[src/rtl/tag_tree_sink_pkg.sv]
// Shared constants and helpers for the tag tree root sink and its FIFO.
package tag_tree_sink_pkg;

    localparam int unsigned TAG_SZ_DEFAULT = 5;
    localparam int unsigned DEPTH_DEFAULT  = 4;

    // True while the FIFO can take one more entry.
    function automatic logic has_room(input int unsigned cnt, input int unsigned depth);
        return cnt < depth;
    endfunction

endpackage

[src/rtl/tag_tree_sink_fifo.sv]
// Show-ahead FIFO holding claimed tags: storage, wrapping pointers and occupancy.
module tag_tree_sink_fifo
    import tag_tree_sink_pkg::*;
#(
    parameter int unsigned TAG_SZ = TAG_SZ_DEFAULT,
    parameter int unsigned DEPTH  = DEPTH_DEFAULT
) (
    input  logic                     clk,
    input  logic                     rst,
    input  logic                     push,
    input  logic [TAG_SZ-1:0]        push_tag,
    input  logic                     pop,
    output logic [TAG_SZ-1:0]        head_tag,
    output logic [$clog2(DEPTH):0]   count
);

    localparam int unsigned PW = $clog2(DEPTH);
    localparam int unsigned CW = PW + 1;

    logic [TAG_SZ-1:0] mem_q [DEPTH];
    logic [TAG_SZ-1:0] mem_d [DEPTH];
    logic [PW-1:0]     wr_ptr_q, wr_ptr_d;
    logic [PW-1:0]     rd_ptr_q, rd_ptr_d;
    logic [CW-1:0]     count_q,  count_d;

    // Next-state: pointers wrap naturally because DEPTH is a power of two.
    always_comb begin
        mem_d    = mem_q;
        wr_ptr_d = wr_ptr_q;
        rd_ptr_d = rd_ptr_q;
        if (push) begin
            mem_d[wr_ptr_q] = push_tag;
            wr_ptr_d        = wr_ptr_q + PW'(1);
        end
        if (pop) begin
            rd_ptr_d = rd_ptr_q + PW'(1);
        end
        count_d = count_q + CW'(push) - CW'(pop);
    end

    always_ff @(posedge clk) begin
        if (rst) begin
            wr_ptr_q <= '0;
            rd_ptr_q <= '0;
            count_q  <= '0;
        end else begin
            wr_ptr_q <= wr_ptr_d;
            rd_ptr_q <= rd_ptr_d;
            count_q  <= count_d;
        end
    end

    // Storage is deliberately left unreset; only pointers define validity.
    always_ff @(posedge clk) begin
        mem_q <= mem_d;
    end

    assign head_tag = mem_q[rd_ptr_q];
    assign count    = count_q;

endmodule

[src/rtl/tag_tree_sink.sv]
// Root-side consumer of the tag arbitration tree: rdy/ack in, show-ahead valid/ready out.
module tag_tree_sink
    import tag_tree_sink_pkg::*;
#(
    parameter int unsigned TAG_SZ = TAG_SZ_DEFAULT,
    parameter int unsigned DEPTH  = DEPTH_DEFAULT
) (
    input  logic                     clk,
    input  logic                     rst,
    input  logic [TAG_SZ-1:0]        tag,
    input  logic                     rdy,
    output logic                     ack,
    output logic [TAG_SZ-1:0]        out_tag,
    output logic                     out_valid,
    input  logic                     out_ready,
    output logic [$clog2(DEPTH):0]   count
);

    localparam int unsigned CW = $clog2(DEPTH) + 1;

    logic          push_c;
    logic          pop_c;
    logic [CW-1:0] count_w;

    // Ack depends only on rdy and the registered count, never on out_ready,
    // so a same-cycle pop cannot unblock a full FIFO.
    always_comb begin
        push_c = 1'b0;
        pop_c  = 1'b0;
        if (!rst && rdy && has_room(32'(count_w), DEPTH)) begin
            push_c = 1'b1;
        end
        if ((count_w != '0) && out_ready) begin
            pop_c = 1'b1;
        end
    end

    tag_tree_sink_fifo #(
        .TAG_SZ (TAG_SZ),
        .DEPTH  (DEPTH)
    ) u_fifo (
        .clk      (clk),
        .rst      (rst),
        .push     (push_c),
        .push_tag (tag),
        .pop      (pop_c),
        .head_tag (out_tag),
        .count    (count_w)
    );

    assign ack       = push_c;
    assign out_valid = (count_w != '0);
    assign count     = count_w;

endmodule
[config.mk]
export PLATFORM = ihp-sg13g2
export DESIGN_NAME = tag_tree_sink
export DESIGN_NICKNAME = d
export VERILOG_FILES = /design/src/rtl/tag_tree_sink_pkg.sv /design/src/rtl/tag_tree_sink_fifo.sv /design/src/rtl/tag_tree_sink.sv
export SDC_FILE = /design/constraint.sdc
export NUM_CORES = 1
export LEC_CHECK = 0
export BUFFER_PORTS_ARGS = -buffer_cell sg13g2_buf_4
export CAP_MARGIN = 20
export CORE_UTILIZATION = 50
export DETAILED_ROUTE_END_ITERATION = 8
export GPL_TIMING_DRIVEN = 0
export HOLD_SLACK_MARGIN = 0.02
export PLACE_DENSITY = 0.73
export SYNTH_ARGS = -nofsm -noshare
export SYNTH_HDL_FRONTEND = slang
export SYNTH_HIERARCHICAL = 1
export SYNTH_SLANG_ARGS = --single-unit
export TNS_END_PERCENT = 5
[constraint.sdc]
create_clock -name clk -period 3.4 [get_ports clk]
set_clock_uncertainty 0.15 [all_clocks]
set_input_delay 0.17 -clock clk [delete_from_list [all_inputs] [get_ports clk]]
set_output_delay 0.17 -clock clk [all_outputs]
set_load 0.05 [all_outputs]
# Yosys cells after proc, flatten, opt, wreduce, memory -nomap -nowiden
# Cells that the tools add are included.
classes:
  n_addsub: 4
  order_cmp: 4
  mux: 8
  n_bitwise: 2
  n_reduce_logical: 6
op_table:
  columns: ["cell", "count"]
  rows:
  - ["20-bit bitwise mux", 1]
  - ["5-bit 2-to-1 mux", 3]
  - ["5-bit binary-select mux with 2-bit select", 1]
  - ["5-bit demux with 2-bit select", 1]
  - ["3-bit >= comparator, second input constant", 2]
  - ["2-bit NOT with 3-bit output", 2]
  - ["2-bit by 1-bit adder with 2-bit output, second input constant", 2]
  - ["1-bit logical AND", 4]
  - ["3-bit by 1-bit adder with 3-bit output", 1]
  - ["3-bit by 1-bit < comparator with 1-bit output, second input constant", 1]
  - ["3-bit < comparator, second input constant", 1]
  - ["3-bit nonzero test", 1]
  - ["3-bit by 1-bit subtractor with 3-bit output", 1]
  - ["1-bit 2-to-1 mux", 2]
  - ["1-bit logical NOT", 1]
word_totals:
  regBits: 27
  in_bits: 9
  output_inout_bits: 10
  word_cells: 31

# Longest topological paths before layout
# Gate-level depths: netlist (run 1).
depth:
  depth_word: 6
  ltp_mapped: 6
  depth_no_buf: 5

# Cells and area by module
# The synthesis (run 1) kept the hierarchy.
modules_own_cells:
  columns: ["mod", "instances", "cells_each", "area_per_inst_um2", "seq_area_each_um2"]
  rows:
  - ["tag_tree_sink_fifo", 1, 89, 2304.3, 1322.7]
  - ["tag_tree_sink", 1, 4, 36.3, 0.0]

# Worst setup path after synthesis (run 1)
# No wires, ideal clock.
synth_timing:
  path_kind: "reg2reg"
  from: "register u_fifo.count_q[2] (netlist: u_fifo/count[2])"
  to: "register u_fifo/mem_q[15] (netlist name)"
  setup_time_ns: 0.122
  arrival_time_ns: 1.635
  t_required_ns: 3.128
  slack_ns: 1.493
  path_stages_with_launch: 6
  n_path_buf: 1
  synth_period_minus_slack_ns: 1.907
  path_cell_list: "dfrbpq_1 nor3_1 buf_16 inv_4 nor3_2 mux2_1"
synth_between:
  elab_chain_cells: 3
synth_lines:
  columns: ["item", "line", "rtl"]
  rows:
  - ["start: declaration", "tag_tree_sink_fifo.sv:24", "logic [CW-1:0] count_q, count_d;"]
  - ["start signal: assignment", "tag_tree_sink_fifo.sv:49", "count_q <= count_d;"]
  - ["3-bit < comparator", "tag_tree_sink_pkg.sv:9", "return cnt < depth;"]
  - ["1-bit logical AND", "tag_tree_sink.sv:30", "if (!rst && rdy && has_room(32'(count_w), DEPTH)) begin"]
  - ["1-bit 2-to-1 mux", "tag_tree_sink.sv:30", null]
  - ["net ack", "tag_tree_sink.sv:12", "output logic ack,"]
  - ["end signal: assignment", "tag_tree_sink_fifo.sv:55", "mem_q <= mem_d;"]
  - ["end: declaration", "tag_tree_sink_fifo.sv:20", "logic [TAG_SZ-1:0] mem_q [DEPTH];"]
# The timed path passes the listed nets, and every way through them passes these cells.
# A chain may end at the register's enable or synchronous reset.

# Worst setup path in the final report (run 1)
layout_timing:
  from: "register u_fifo.count_q[2] (netlist: u_fifo/count[2])"
  to: "register u_fifo/mem_q[18] (netlist name)"
layout_between:
  elab_chain_cells: 3
layout_lines:
  columns: ["item", "line"]
  rows:
  - ["3-bit < comparator", "tag_tree_sink_pkg.sv:9"]
  - ["1-bit logical AND", "tag_tree_sink.sv:30"]
  - ["1-bit 2-to-1 mux", "tag_tree_sink.sv:30"]
# No other way between the ends.

==> out/qor.txt, run 1 <==
clock buffer depth - 2
crit path time final - 1.47 ns
register area share after synthesis - 0.565
Worst setup SP type - flip-flop
Metal3 wire length - 1350 µm
share of layout cells above drive strength 1 - 0.208
RSZ-0062 raised after global routing - no
pre-CTS WS - 1.92 ns
busiest grt layer - Metal2
Remaining Overflow, GRT - 0
Vias/cell - 5.20
sequential share of power - 0.536
worst-path fanout max - 8
top cell type's share of synthesized area - 0.565
Synth area leader - dfrbpq_1
first-pass GRT wire length - 5780 µm
Routed Metal4 length - 45 µm
Clock Pin Slew Worst Setup and Hold Paths - 0.07 ns
Critical Path RT - 3.34 ns
most frequent cell after synthesis - dfrbpq_1
die height - 103 µm
GRT Total Usage - 0.0511
mean post-synth cell area - 25.2 µm²
number of cell rows - 17
CP Class - flip-flop to flip-flop
Rel. slew slack - 0.876
outcome - finished clean
final setup margin - 1.93 ns
input/output buffers - 18
DRT iter0 DRCs - 32
GR Util Metal4 - 0
Yosys reg bits - 27
top_reg_cell synth - dfrbpq_1
Pwr Density - 394 nW/µm²
Synth top cells by count - 27 x dfrbpq_1, 23 x mux2_1, 8 x nor2_1, 5 x mux4_1, 4 x nor2b_1
DPL Wire Length - 2760 µm
Inserted Diodes - 0
# Taps - 0
routability cong. - 0.451
vias in the first global route - 888
worst vdd ir - 2.19 mV
Final nets - 159
Comb pwr share - 0.387
drt total wl - 3540 µm
total number of vias - 775
Metal3 Use GR - 0.0757
Max H-tree Level - 2
HP Class - input port to flip-flop
Design Power - 1.16 mW
Synth Instances - 93
Critical Path Slowest Stage Cell - nor3_1
post-route ant nets - 0
CP max stage delay - 0.29 ns
leading post-synthesis cells by cell area - dfrbpq_1 57%, mux2_1 18%, mux4_1 8.1%
largest net degree at the start of global routing - 9
TritonRoute pass-1 iters - 4
max-fanout violation count - 0
I/O pins - 19
NetSw - 325 µW
Area growth, synth to finish - 25.2%
Metal2 wire length - 2140 µm
Root Buffer - buf_2
max-slew violation count - 0
Metal2 usage - 0.137
Setup crit end kind - flip-flop
die width - 103 µm
YS warnings - 4
Arr. time, crit path - 1.41 ns
die area - 10700 µm²
LEAKAGE - 110 nW
hold path depth - 4
Sum Neg Setup Slack - 0 ns
fmax - 0.678 GHz
Final period util - 0.434
worst slew pin tran - 0.312 ns
switching part of the total - 0.281
initial antenna violation count - 0
Finished Core Util - 0.669
Skew-Pair Late Insertion Delay - 0.20 ns
starting density of the core - 0.534
endpoints failing hold - 0
Sink Count - 27
Int Pwr - 830 µW
TritonCTS Buffers - 5
post-CTS setup buffers - 0
TritonCTS clock tree - done
crit path cell chain - nor3_1, buf_16, inv_4, nor3_2, mux2_1
endpoints failing setup - 0
core area - 4380 µm²
fill cell count - 203
Max Cap Violations - 0
distinct cell type count after synthesis - 23
Worst R2R Path Depth - 5
Netlist Area Pre-Place - 2340 µm²
Clock power frac - 0.078
Wirelength per Cell - 23.8 µm
DR DRC count - 0
-- power groups by stage --
stage | Combinational (mW) | Sequential (mW) | Clock [mW]
after floorplan | 0.301 | 0.637 | 0
after global placement | 0.436 | 0.622 | 0
after detailed placement | 0.446 | 0.630 | 0
after CTS | 0.452 | 0.620 | 0.0932
after global routing | 0.471 | 0.627 | 0.109
final | 0.447 | 0.619 | 0.0901
-- layout make-up --
| type | count | area, µm² | area share |
|---|---|---|---|
| Buffer | 6 | 87.1 | 0.0297 |
| Clock buffer | 5 | 45.4 | 0.0155 |
| Clock inverter | 1 | 5.44 | 0.00186 |
| Inverter | 2 | 16.3 | 0.00557 |
| Multi-Input combinational cell | 57 | 907 | 0.310 |
| Sequential cell | 27 | 1320 | 0.451 |
| Tie cell | 27 | 196 | 0.0669 |
| Timing Repair Buffer | 24 | 350 | 0.120 |
-- critical path: cells and delay by family, from the launching register on --
kind                   cells  cell delay [ns]
buffers and inverters      2             0.19
and+or+nand+nor            2             0.55
muxes                      1             0.23
DFF                        1             0.25
-- path summary, 6_finish.rpt --
path | end | slack, ns | start
max reg2reg | u_fifo/mem_q[18] | 1.93 | u_fifo/count[2]
min reg2reg | u_fifo/mem_q[4] | 0.18 | u_fifo/mem_q[4]
min | u_fifo/count[2] | 0.13 | rst
max | u_fifo/mem_q[18] | 1.93 | u_fifo/count[2]
-- through the flow --
stage / area [µm²] / instances / hold slack (ns)
finish: 2930 / 149 / 0.128
global route: 2930 / 149 / 0.113
CTS: 2930 / 149 / 0.116
detailed placement: 2800 / 138 / 0.161
global placement: 2790 / 137 / 0.158
floorplan: 2530 / 119 / 0.149
-- logic make-up after synthesis --
logic type,count (synthesis),share of synthesized area
flip-flops,27,0.565
AND/OR/NAND/NOR,22,0.0860
buffers and inverters,8,0.0442
XOR/XNOR,6,0.0372
other,1,0.00310
AO/OA/AOI/OAI,1,0.00464
multiplexers,28,0.260
-- state kept, by name (all words and copies together), names as in the netlist --
name,flops
u_fifo/rd_ptr_q,2
u_fifo/wr_ptr_q,2
u_fifo/count,3
u_fifo/mem_q,20
-- placed cells by master, fill, tap and decap left out, types with 2 or more instances in the layout --
| master | count |
|---|---|
| tiehi | 27 |
| nor2b_1 | 4 |
| buf_1 | 3 |
| buf_2 | 8 |
| nor2_1 | 8 |
| dlygate4sd3_1 | 5 |
| dfrbpq_1 | 27 |
| mux4_1 | 5 |
| mux2_1 | 23 |
| buf_4 | 18 |
| xor2_1 | 3 |
| xnor2_1 | 3 |
| and2_1 | 2 |
| inv_1 | 2 |
-- metal layers --
metal   vias up  share of wire
Metal4        0          0.013
Metal5        -              0
Metal1      433              -
Metal2      332           0.61
Metal3       10           0.38
-- repair_timing --
action,CTS,global route
endpoints found under the hold margin,18,0
hold buffers,5,0
gates resized for setup,0,0
Power figures use the tool's default switching activity.
==> run 2, diff against run 1 <==
PLACE_DENSITY = 0.76   (was 0.73)
clock period = 1.25 ns   (was 3.4 ns; I/O delays follow)
==> out/qor.txt, run 2 (synthesized netlist as in run 1, its figures left out) <==
number of cell rows - 17 (unchanged)
core area - 4380 µm² (unchanged)
Routed Metal4 length - 16 µm (-64%)
crit path time final - 1.21 ns (-0.267 ns)
share of layout cells above drive strength 1 - 0.243 (+0.0354)
Max H-tree Level - 2 (unchanged)
die area - 10700 µm² (unchanged)
most frequent cells in the layout - 27 x tiehi, 25 x dfrbpq_1, 23 x mux2_1
LEAKAGE - 110 nW (+0.28%)
Worst setup SP type - flip-flop
TritonCTS Buffers - 5 (unchanged)
most common cell after layout, fill and taps aside - tiehi
DR DRC count - 0 (unchanged)
Sink Count - 27 (unchanged)
TritonRoute pass-1 iters - 4 (unchanged)
Critical Path RT - 1.18 ns (-2.16 ns)
# Taps - 0 (unchanged)
Wirelength per Cell - 21.9 µm (-7.8%)
max-fanout violation count - 0 (unchanged)
top routing layer in use - Metal4
Metal2 wire length - 1970 µm (-8.2%)
initial antenna violation count - 0 (unchanged)
post-route ant nets - 0 (unchanged)
Vias/cell - 5.03 (-3.4%)
CP bufs+invs - 1 (-1)
die width - 103 µm (unchanged)
fmax - 0.828 GHz (+22%)
max-slew violation count - 0 (unchanged)
Arr. time, crit path - 1.14 ns (-0.27 ns)
Inserted Diodes - 0 (unchanged)
I/O pins - 19 (unchanged)
DRT iter0 DRCs - 33 (+3.1%)
routability cong. - 0.447 (-0.91%)
TritonCTS clock tree - done
vias in the first global route - 838 (-5.6%)
CP max stage delay - 0.23 ns (-0.06 ns)
Pwr Density - 1060 nW/µm² (+170%)
Remaining Overflow, GRT - 0 (unchanged)
outcome - finished clean
input/output buffers - 18 (unchanged)
Max Cap Violations - 0 (unchanged)
Setup crit end kind - flip-flop
HP Class - input port to flip-flop
drt total wl - 3330 µm (-5.9%)
largest net degree at the start of global routing - 9 (unchanged)
worst slew pin tran - 0.191 ns (-0.120 ns)
clock buffer depth - 2 (unchanged)
Skew-Pair Late Insertion Delay - 0.20 ns (about the same)
endpoints failing hold - 0 (unchanged)
Top reg by flops - u_fifo/mem_q
RSZ-0062 raised after global routing - yes
Root Buffer - buf_2
endpoints failing setup - 0 (unchanged)
CP Class - flip-flop to flip-flop
Final period util - 0.966 (+0.532)
first-pass GRT wire length - 5250 µm (-9.2%)
crit path cell chain - nor3_2, buf_16, nand2_2, nor2_2, mux2_1
Final nets - 162 (+1.9%)
starting density of the core - 0.534 (unchanged)
die height - 103 µm (unchanged)
DPL Wire Length - 2590 µm (-6.2%)
GRT Total Usage - 0.0456 (-0.00546)
Metal3 wire length - 1350 µm (-0.30%)
worst-path fanout max - 8 (unchanged)
hold slack - 0.0300 ns (-0.0975 ns)
total number of vias - 764 (-1.4%)
Area growth, synth to finish - 27.2%
worst vdd ir - 12.6 mV (+470%)
Finished Core Util - 0.680 (+0.0108)
r2r setup slk - 0.04 ns (-1.88 ns)
Rel. slew slack - 0.924 (+0.0480)
Clock Pin Slew Worst Setup and Hold Paths - 0.08 ns (about the same)
max reg flops - 20 (unchanged)
CP top delay family - simple AND/OR/NAND/NOR gates
Critical Path Slowest Stage Cell - dfrbpq_2
run 2: changes by cell type in the layout (fill, tap and decap cells not counted), sizes merged:
| cell | before | now |
|---|---|---|
| buf | 30 | 32 |
| dlygate4sd3 | 5 | 6 |
run 2: final cells by class:
cell class / instances / area, µm²
Fill cell: 193 / 1400
Sequential cell: 27 / 1330
Multi-Input combinational cell: 57 / 916
Timing Repair Buffer: 27 / 385
Tie cell: 27 / 196
Buffer: 6 / 87.1
Clock buffer: 5 / 45.4
Inverter: 2 / 16.3
Clock inverter: 1 / 5.44
run 2: worst paths after layout:
| kind | startpoint | end | cells past startpoint |
|---|---|---|---|
| hold reg to reg | u_fifo/mem_q[14] | u_fifo/mem_q[14] | 1 |
| setup reg to reg | u_fifo/count[2] | u_fifo/mem_q[12] | 5 |
| hold / removal | out_ready | u_fifo/rd_ptr_q[0] | 4 |
| setup / recovery | u_fifo/count[2] | u_fifo/mem_q[12] | 5 |
run 2: where the power goes:
part	internal (mW)	switching [mW]
sequential	1.57	0.117
combinational	0.625	0.597
clock	0.0829	0.160
run 2: repair_timing:
action	4_1_cts	5_1_grt
setup buffers	0	2
hold buffers	5	1
gates resized for setup	0	2
hold endpoints to repair	20	1
endpoints found under the setup margin	0	11
run 2: metal layers:
metal | track usage | vias to the layer above
Metal1 | - | 440
Metal2 | 0.121 | 322
Metal3 | 0.0683 | 2
Metal4 | 0 | 0
Metal5 | 0 | -
run 2: metrics by stage:
stage | area [µm²] | setup TNS [ns] | instances | total power, mW | setup WS [ns]
2_1_floorplan | 2540 | -3.68 | 119 | 2.55 | -0.197
3_3_place_gp | 2800 | 0 | 137 | 2.88 | 0.0385
3_5_place_dp | 2810 | 0 | 138 | 2.92 | 0.0387
4_1_cts | 2940 | 0 | 149 | 3.16 | 0.0175
5_1_grt | 2980 | -0.0501 | 152 | 3.30 | -0.0147
6_report | 2980 | 0 | 152 | 3.15 | 0.0425
run 2: worst register-to-register path, delay by kind of cell (launching register included):
kind | cells | stage delay, ns
DFF | 1 | 0.23
muxes | 1 | 0.21
buffers and inverters | 1 | 0.13
and+or+nand+nor | 3 | 0.39
==> run 3, diff against run 2 <==
CELL_PAD_IN_SITES_DETAIL_PLACEMENT = 0   (was default)
CELL_PAD_IN_SITES_GLOBAL_PLACEMENT = 1   (was default)
CORE_UTILIZATION = 43   (was 50)
CTS_BUF_LIST = sg13g2_buf_16   (was default)
PLACE_DENSITY = default   (was 0.76)
PLACE_DENSITY_LB_ADDON = 0.1   (was default)
==> out/qor.txt, run 3 (synthesized netlist as in run 1, its figures left out) <==
pre-CTS WS - 0.00377 ns (-0.0349 ns)
DR DRC count - 0 (unchanged)
max-slew violation count - 0 (unchanged)
Wirelength per Cell - 22.1 µm (+0.75%)
crit path time final - 1.19 ns (-0.0163 ns)
die height - 109 µm (+5.2%)
endpoints failing hold - 0 (unchanged)
largest net degree at the start of global routing - 9 (unchanged)
Int Pwr - 2.80 mW (+23%)
fmax - 0.839 GHz (+1.4%)
CP Class - flip-flop to flip-flop
Root Buffer - buf_16
input/output buffers - 18 (unchanged)
vias in the first global route - 809 (-3.5%)
RSZ-0062 raised after global routing - no
Max Cap Violations - 0 (unchanged)
clock buffer depth - 2 (unchanged)
final setup margin - 0.0587 ns (+0.0163 ns)
Finished Core Util - 0.602 (-0.0781)
total number of vias - 734 (-3.9%)
DRT iter0 DRCs - 16 (-52%)
Comb pwr share - 0.326 (-0.062)
most common cell after layout, fill and taps aside - tiehi
TritonCTS Buffers - 5 (unchanged)
Remaining Overflow, GRT - 0 (unchanged)
DPL Wire Length - 2550 µm (-1.3%)
HP Start - out_ready
worst vdd ir - 9.51 mV (-24%)
number of cell rows - 19 (+2)
Clock Pin Slew Worst Setup and Hold Paths - 0.02 ns (-0.06 ns)
Final period util - 0.953 (-0.0130)
Arr. time, crit path - 1.06 ns (-0.08 ns)
Sink Count - 27 (unchanged)
TritonRoute pass-1 iters - 4 (unchanged)
starting density of the core - 0.444 (-0.0906)
r2r setup slk - 0.06 ns (+0.02 ns)
sequential share of power - 0.451 (-0.084)
Rel. slew slack - 0.923 (-0.000933)
Final nets - 161 (-0.62%)
endpoints failing setup - 0 (unchanged)
I/O pins - 19 (unchanged)
Vias/cell - 4.80 (-4.6%)
Pwr Density - 1180 nW/µm² (+12%)
TritonCTS clock tree - done
die area - 11800 µm² (+11%)
Worst setup SP type - flip-flop
worst slew pin tran - 0.193 ns (+0.00234 ns)
Setup crit end kind - flip-flop
finished layout cell area - 3170 µm² (+6.6%)
NetSw - 951 µW (+8.7%)
most frequent cells in the layout - 27 x tiehi, 26 x dfrbpq_1, 23 x mux2_1
Clock power frac - 0.222 (+0.145)
Area growth, synth to finish - 35.6%
Min-Delay Endpoint - u_fifo/rd_ptr_q[0]
outcome - finished clean
hold path depth - 4 (unchanged)
GRT Total Usage - 0.0422 (-0.00337)
Critical Path RT - 1.12 ns (-0.06 ns)
routability cong. - 0.465 (+3.9%)
drt total wl - 3380 µm (+1.4%)
r2r endpoint - u_fifo/mem_q[10]
switching part of the total - 0.254 (-0.0242)
worst-path fanout max - 8 (unchanged)
LEAKAGE - 158 nW (+43%)
initial antenna violation count - 0 (unchanged)
max reg flops - 20 (unchanged)
post-route ant nets - 0 (unchanged)
Skew-Pair Late Insertion Delay - 0.13 ns (-0.07 ns)
first-pass GRT wire length - 5310 µm (+1.2%)
HP Class - input port to flip-flop
max-fanout violation count - 0 (unchanged)
die width - 109 µm (+5.2%)
core area - 5270 µm² (+20%)
Worst R2R Path Depth - 5 (unchanged)
DP Area - 2810 µm² (unchanged)
# Taps - 0 (unchanged)
Top reg by flops - u_fifo/mem_q
Worst R2R Start - u_fifo/count[2]
share of layout cells above drive strength 1 - 0.229 (-0.0147)
Inserted Diodes - 0 (unchanged)
Max H-tree Level - 2 (unchanged)
## run 3: cell types whose count changed in the layout (fill, tap and decap cells not counted), sizes merged
cell	delta
buf	-1
inv	+2
## run 3: how the worst max path moves through the flow
stage                                from          endpoint  cells after the start
after floorplan           u_fifo/count[2]  u_fifo/mem_q[15]                      5
after global placement    u_fifo/count[2]  u_fifo/mem_q[15]                      5
after detailed placement  u_fifo/count[2]  u_fifo/mem_q[18]                      5
after CTS                 u_fifo/count[2]  u_fifo/mem_q[19]                      5
after global routing      u_fifo/count[2]  u_fifo/mem_q[10]                      5
final                     u_fifo/count[2]  u_fifo/mem_q[10]                      5
## run 3: area by class of cell
| cell class | instances | area (µm²) |
|---|---|---|
| clock buffer | 5 | 227 |
| fill | 257 | 2100 |
| buffer | 6 | 87.1 |
| inverter | 2 | 16.3 |
| timing repair buffer | 26 | 390 |
| tie | 27 | 196 |
| multi-input combinational | 57 | 916 |
| clock inverter | 3 | 16.3 |
| sequential | 27 | 1320 |
## run 3: power by group through the flow
stage / logic, mW / clock network, mW / registers, mW
CTS: 1.23 / 0.847 / 1.70
floorplan: 0.817 / 0 / 1.74
global placement: 1.19 / 0 / 1.69
finish: 1.22 / 0.834 / 1.69
detailed placement: 1.21 / 0 / 1.71
global route: 1.30 / 0.884 / 1.72
## run 3: critical path, cell delays in order, from the launching register on
cell	delay [ns]
dfrbpq_2	0.20
nor3_2	0.16
buf_16	0.13
nand2_2	0.06
nor2_2	0.17
mux2_1	0.21
## run 3: per-layer routing
metal	up-vias	wire [µm]	GRT usage
Metal5	-	0	0
Metal4	0	0	0
Metal3	0	1340	0.0644
Metal2	292	2040	0.111
Metal1	442	-	-
## run 3: what timing repair did
action                                  in CTS  in global routing
setup buffers                                0                  1
endpoints found under the setup margin       0                  6
hold buffers                                 6                  0
hold endpoints to repair                    21                  0
resized for setup                            0                  1
## run 3: through the flow
stage / setup TNS (ns) / std cells / hold WS, ns / power [mW]
6_report: 0 / 153 / 0.0977 / 3.75
2_1_floorplan: -3.68 / 119 / 0.0417 / 2.55
4_1_cts: 0 / 152 / 0.120 / 3.77
3_5_place_dp: 0 / 138 / 0.119 / 2.91
3_3_place_gp: 0 / 137 / 0.118 / 2.88
5_1_grt: 0 / 153 / 0.112 / 3.91
